<file path="config.mk">
export PLATFORM = asap7
export DESIGN_NAME = reg_bank_rst
export DESIGN_NICKNAME = d
export VERILOG_FILES = /design/src/rtl/reg_bank_pkg.sv /design/src/rtl/reg_bank_alu.sv /design/src/rtl/reg_bank_rst.sv
export SDC_FILE = /design/constraint.sdc
export NUM_CORES = 1
export LEC_CHECK = 0
export ABC_CLOCK_PERIOD_IN_PS = 595
export BUFFER_PORTS_ARGS = -buffer_cell BUFx2_ASAP7_75t_R
export CAP_MARGIN = 20
export CORE_UTILIZATION = 50
export CORNER = TC
export DETAILED_ROUTE_END_ITERATION = 10
export GPL_TIMING_DRIVEN = 0
export HOLD_SLACK_MARGIN = 12.0
export PLACE_DENSITY = 0.77
export SYNTH_ARGS = -nofsm -noshare
export SYNTH_HDL_FRONTEND = slang
export SYNTH_SLANG_ARGS = --single-unit
</file>
<file path="constraint.sdc">
# times in ps, capacitances in fF
create_clock -name clock -period 595 [get_ports clock]
set_clock_uncertainty 5 [all_clocks]
set_input_delay 119 -clock clock [delete_from_list [all_inputs] [get_ports clock]]
set_output_delay 119 -clock clock [all_outputs]
set_load 2 [all_outputs]
</file>
<file path="src/rtl/reg_bank_pkg.sv">
// reg_bank_pkg: op codes and a width helper shared by the register bank and its ALU.
package reg_bank_pkg;
  localparam logic [2:0] OP_NOP   = 3'b000;
  localparam logic [2:0] OP_WRITE = 3'b001;
  localparam logic [2:0] OP_BSF   = 3'b010;
  localparam logic [2:0] OP_BCF   = 3'b011;
  localparam logic [2:0] OP_INC   = 3'b100;
  localparam logic [2:0] OP_DEC   = 3'b101;
  localparam logic [2:0] OP_CLR   = 3'b110;
  localparam logic [2:0] OP_RSV   = 3'b111;
  function automatic int clog2(input int v);
    int r;
    r = 0;
    for (int i = 0; i < 31; i++) if ((1 << i) < v) r = i + 1;
    return r;
  endfunction
endpackage

</file>
<file path="src/rtl/reg_bank_alu.sv">
// reg_bank_alu: combinational next value and flag candidates for one addressed register.
module reg_bank_alu
  import reg_bank_pkg::*;
#(
  parameter int WIDTH = 8
) (
  input  logic [2:0]              i_op,
  input  logic [WIDTH-1:0]        i_old,
  input  logic [clog2(WIDTH)-1:0] i_bit_sel,
  input  logic [WIDTH-1:0]        i_data,
  output logic [WIDTH-1:0]        o_new,
  output logic                    o_zero,
  output logic                    o_carry,
  output logic                    o_illegal
);
  localparam int BW = clog2(WIDTH);
  logic [WIDTH:0]   w_sum;
  logic [WIDTH:0]   w_dif;
  logic [WIDTH-1:0] w_mask;
  logic             w_bit_bad;
  assign w_sum     = {1'b0, i_old} + (WIDTH+1)'(1);
  assign w_dif     = {1'b0, i_old} - (WIDTH+1)'(1);
  assign w_mask    = WIDTH'(1) << i_bit_sel;
  assign w_bit_bad = {1'b0, i_bit_sel} >= (BW+1)'(WIDTH);
  always_comb begin
    o_new     = i_old;
    o_illegal = 1'b0;
    case (i_op)
      OP_WRITE: o_new = i_data;
      OP_BSF: begin
        o_new     = i_old | w_mask;
        o_illegal = w_bit_bad;
      end
      OP_BCF: begin
        o_new     = i_old & ~w_mask;
        o_illegal = w_bit_bad;
      end
      OP_INC:  o_new = w_sum[WIDTH-1:0];
      OP_DEC:  o_new = w_dif[WIDTH-1:0];
      OP_CLR:  o_new = '0;
      OP_RSV:  o_illegal = 1'b1;
      default: o_new = i_old;
    endcase
  end
  assign o_zero  = o_new == '0;
  // the extra top bit of the WIDTH+1 result is the INC carry-out or the DEC borrow
  assign o_carry = (i_op == OP_DEC) ? w_dif[WIDTH] : w_sum[WIDTH];
endmodule

</file>
<file path="src/rtl/reg_bank_rst.sv">
// reg_bank_rst: register bank with one op per clock, two combinational reads, Z/C/err flags.
// Optional shadow save/restore bank enabled by REG_BANK_SHADOW_EN.
module reg_bank_rst
  import reg_bank_pkg::*;
#(
  parameter int               WIDTH       = 8,
  parameter int               NUM_REGS    = 4,
  parameter int               ADDR_W      = 2,
  parameter logic [WIDTH-1:0] RESET_VALUE = '1
) (
  input  logic                    clock,
  input  logic                    reset,
`ifdef REG_BANK_SHADOW_EN
  input  logic                    save,
  input  logic                    restore,
`endif
  input  logic [2:0]              op,
  input  logic [ADDR_W-1:0]       addr,
  input  logic [clog2(WIDTH)-1:0] bit_sel,
  input  logic [WIDTH-1:0]        data_in,
  input  logic [ADDR_W-1:0]       rd_addr_a,
  input  logic [ADDR_W-1:0]       rd_addr_b,
  output logic [WIDTH-1:0]        rd_data_a,
  output logic [WIDTH-1:0]        rd_data_b,
  output logic                    zero,
  output logic                    carry,
  output logic                    err
);
  localparam logic [ADDR_W:0] NR = (ADDR_W+1)'(NUM_REGS);
  logic [WIDTH-1:0] r_regs [NUM_REGS];
`ifdef REG_BANK_SHADOW_EN
  logic [WIDTH-1:0] r_sh_regs [NUM_REGS];
  logic             r_sh_zero;
  logic             r_sh_carry;
`endif
  logic             w_addr_ok;
  logic [WIDTH-1:0] w_old;
  logic [WIDTH-1:0] w_new;
  logic             w_zero;
  logic             w_carry;
  logic             w_illegal;
  logic             w_bad;
  logic             w_wr;
  logic             w_zen;
  logic             w_cen;
  assign rd_data_a = ({1'b0, rd_addr_a} < NR) ? r_regs[rd_addr_a] : '0;
  assign rd_data_b = ({1'b0, rd_addr_b} < NR) ? r_regs[rd_addr_b] : '0;
  assign w_addr_ok = {1'b0, addr} < NR;
  assign w_old     = w_addr_ok ? r_regs[addr] : '0;
  // NOP targets no register, so an out-of-range address with NOP is not an error
  assign w_bad     = w_illegal || (!w_addr_ok && op != OP_NOP);
  assign w_wr      = !w_bad && w_addr_ok && op != OP_NOP;
  assign w_zen     = op inside {OP_WRITE, OP_INC, OP_DEC, OP_CLR};
  assign w_cen     = op inside {OP_INC, OP_DEC};
  reg_bank_alu #(.WIDTH(WIDTH)) u_alu (
    .i_op     (op),
    .i_old    (w_old),
    .i_bit_sel(bit_sel),
    .i_data   (data_in),
    .o_new    (w_new),
    .o_zero   (w_zero),
    .o_carry  (w_carry),
    .o_illegal(w_illegal)
  );
  always_ff @(posedge clock) begin
    if (!reset) begin
      for (int i = 0; i < NUM_REGS; i++) r_regs[i] <= RESET_VALUE;
      zero  <= 1'b0;
      carry <= 1'b0;
      err   <= 1'b0;
`ifdef REG_BANK_SHADOW_EN
      for (int i = 0; i < NUM_REGS; i++) r_sh_regs[i] <= RESET_VALUE;
      r_sh_zero  <= 1'b0;
      r_sh_carry <= 1'b0;
    end else if (restore) begin
      r_regs <= r_sh_regs;
      zero   <= r_sh_zero;
      carry  <= r_sh_carry;
      err    <= 1'b0;
`endif
    end else begin
      err <= w_bad;
      if (w_wr) r_regs[addr] <= w_new;
      if (w_wr && w_zen) zero <= w_zero;
      if (w_wr && w_cen) carry <= w_carry;
`ifdef REG_BANK_SHADOW_EN
      if (save) begin
        r_sh_regs  <= r_regs;
        r_sh_zero  <= zero;
        r_sh_carry <= carry;
      end
`endif
    end
  end
endmodule

</file>
==> impl_results.md <==
* Status: completed
* Post-cts resize count at 0
* Root buf cell: BUFx2
* Cell Int Power at between 150 and 200 uW
* Synth cell types at 46
* Sw frac at between 30% and 40%
* Estimated wirelength of the detail-placed design at 1.01 mm
* TritonCTS Buffers at 5
* Most used DFF post-synth: DFFHQNx1
* Global router's overall resource usage at 10.1%
* Clock Sinks at 35
* Pwr per Cell Area at roughly 4200 mW/mm2
* Max_cap viols at 0
* Part of the cycle the worst path needs at about two thirds
* N_diodes at 0
* Placer Congestion at 0.555
* Largest net degree at the start of global routing at 13
* Final Hold Viols at 0
* Ports at 41
* Post-layout util at 57.9%
* H-Tree Depth at 2
* Critical path arrival at 283 ps
* Cell row count at 37
* Crit-path most repeated cell: BUFx2
* Ratio of cells with drive above 1 in the final layout at 37.4%
* Clock network power share at 30.9%
* Critical path class: input pin to output pin
* Fmax at 2460 MHz
* Final Cell Area at 59.0 um2
* Die Footprint at 151 um2
* Synth Instances at 450
* Crit. End Element: output pin
* Share of the synthesized area in the top cell type at between 10% and 20%
* Die X at ~12 um
* Crit path max-delay cell type: BUFx2
* Drt wl/cell at 2.23 um
* Port Buffers at 36
* Starting Density at 51.8%
* Post-CTS Hold Fix Bufs at 0
* Worst reg2reg setup slack at 217 ps
* CP startpoint kind: input pin
* First-pass GRT wire length at 1.98 mm
* Sequential share of power at 33.6%
* Post-CTS Setup Bufs at 0
* DRT Wirelength at 1.26 mm
* Clock-pin slew on the worst setup and hold paths at 38 ps
* DRC at 0
* CTS tree: built
* Setup TNS at 0 ps
* Area leader, netlist: DFFHQNx1
* Vias in the first global route at 4199
* Maximum vdd drop at 0.00247 V
* Worst min path class: register to register
* Post-synth ARST share at 0%
* Max stage delay on crit path at 45 ps
* Final #Nets at just over 500
* Sequential area share after synthesis at 19.3%
* Synth warn at 1
* Later-pin clock latency in the skew report at 56 ps
* Net Sw Power at 80.6 uW
* Avg Inst Size Synth at about 0.12 um2
* Fin crit period at about 410 ps
* Routed vias/inst at 7.84
* Required @ worst endpoint at about 470 ps
* Cell Area, Synth at 52.8 um2
* Final Power at 245 uW
* Crit Path Max Fanout at 10
* Antenna Nets Post-Route at 0
* Worst hold margin at 47.2 ps
* Area Overhead vs Synth at 11.8%
* Logic pwr share at 35.5%
* Leakage at about 47 nW
* Fillers at 570
* Synth Register Bits at 35
* DR vias at 4455
* TritonRoute pass-1 iters at 4
* Starting DRT DRC Count at 139
* Clock Path Buffers at 2
* Slew Viols, Final at 0
* Slew headroom at 73.8%
* Slew of the pin with the lowest slew margin at 83.8 ps
* Post-synthesis net count at 472
* Top cells by area, synth: DFFHQNx1 (19%), AND3x1 (7.6%), AO21x1 (6.6%)
* CORE AREA at 102 um2
* Most common library cells after synthesis: INVx1 (50), AND3x1 (46), AO21x1 (40)
* Setup-failing EPs final at 0
* DP Area at 57.6 um2
* Count leader, synth: INVx1
* Unrepaired setup endpoints after global routing: false
* Crit path cell chain: BUFx2 -> BUFx2 -> NAND2x1 -> OA211x2 -> AO21x1 -> BUFx2
* GR Overflow Total at 0
* Die Y at 12.3 um
[routing by layer]
layer	up-vias	GRT usage, %	wire, um
M7	-	0	0
M6	0	0	0
M5	0	1.90	34
M4	49	2.10	113
M3	296	21.8	666
M2	2386	22.9	450
M1	1724	-	-
[power by group through the flow]
stage	combinational (mW)	clock, mW	sequential (mW)
after CTS	0.0863	0.0760	0.0823
after global routing	0.0903	0.0784	0.0826
after global placement	0.0851	0	0.0852
after floorplan	0.0713	0	0.0838
final	0.0870	0.0757	0.0823
after detailed placement	0.0860	0	0.0853
[worst paths after layout]
| check | to | cells past startpoint | from |
|---|---|---|---|
| max | rd_data_b[4] | 6 | rd_addr_b[0] |
| min | r_regs[3][7] | 1 | r_regs[3][7] |
| max reg2reg | zero | 8 | r_regs[2][0] |
| min reg2reg | r_regs[3][7] | 1 | r_regs[3][7] |
[flip-flops by register name, indices dropped and copies added (netlist names)]
register	flops
r_regs	32
carry	1
err	1
zero	1
[through the flow]
stage,setup WS [ps],cells
after detailed placement,130,560
after global routing,184,568
after global placement,132,560
after floorplan,182,450
after CTS,190,568
final,188,568
[cells by family after synthesis]
logic type / after synthesis / share of synthesized area (%)
XOR/XNOR: 3 / 0.911
flip-flops: 35 / 19.3
buffers and inverters: 82 / 9.61
AND/OR/NAND/NOR: 162 / 28.9
AO/OA/AOI/OAI: 168 / 41.2
[final cells by class]
| cell class | instances | area, um2 | area share, % |
|---|---|---|---|
| Buffer | 29 | 2.65 | 4.50 |
| Clock buffer | 8 | 1.44 | 2.45 |
| Inverter | 53 | 2.42 | 4.10 |
| Multi-Input combinational cell | 333 | 37.5 | 63.6 |
| Sequential cell | 35 | 10.2 | 17.3 |
| Tap cell | 74 | 2.16 | 3.66 |
| Timing Repair Buffer | 36 | 2.62 | 4.45 |
[worst max-delay path: cells and delay by family]
kind / cells / cell delay [ps]
and+or+nand+nor: 1 / 13
buffers and inverters: 3 / 88
AOI/OAI and AO/OA: 2 / 60
[placed cells by master (no fill, tap or decap), types with 2 or more instances in the layout]
| cell | n |
|---|---|
| BUFx2 | 62 |
| INVx1 | 50 |
| AND3x1 | 46 |
| AO21x1 | 40 |
| DFFHQNx1 | 35 |
| NAND2x1 | 32 |
| OA21x2 | 26 |
| OA211x2 | 24 |
| NOR2x1 | 22 |
| AND2x2 | 20 |
| AOI211x1 | 19 |
| OR3x1 | 15 |
| AO211x2 | 14 |
| AOI21x1 | 13 |
| OAI21x1 | 8 |
| AOI22x1 | 7 |
| AND4x1 | 6 |
| AO32x1 | 5 |
| BUFx6f | 4 |
| AND2x4 | 3 |
| AND4x2 | 3 |
| OR4x2 | 3 |
| AO221x1 | 3 |
| BUFx3 | 2 |
| OA222x2 | 2 |
| AND5x1 | 2 |
| AND5x2 | 2 |
| AOI221x1 | 2 |
| XNOR2x2 | 2 |
| OR2x2 | 2 |
| OA31x2 | 2 |
| BUFx24 | 2 |
Note: power is estimated with default switching activity, not from simulation.
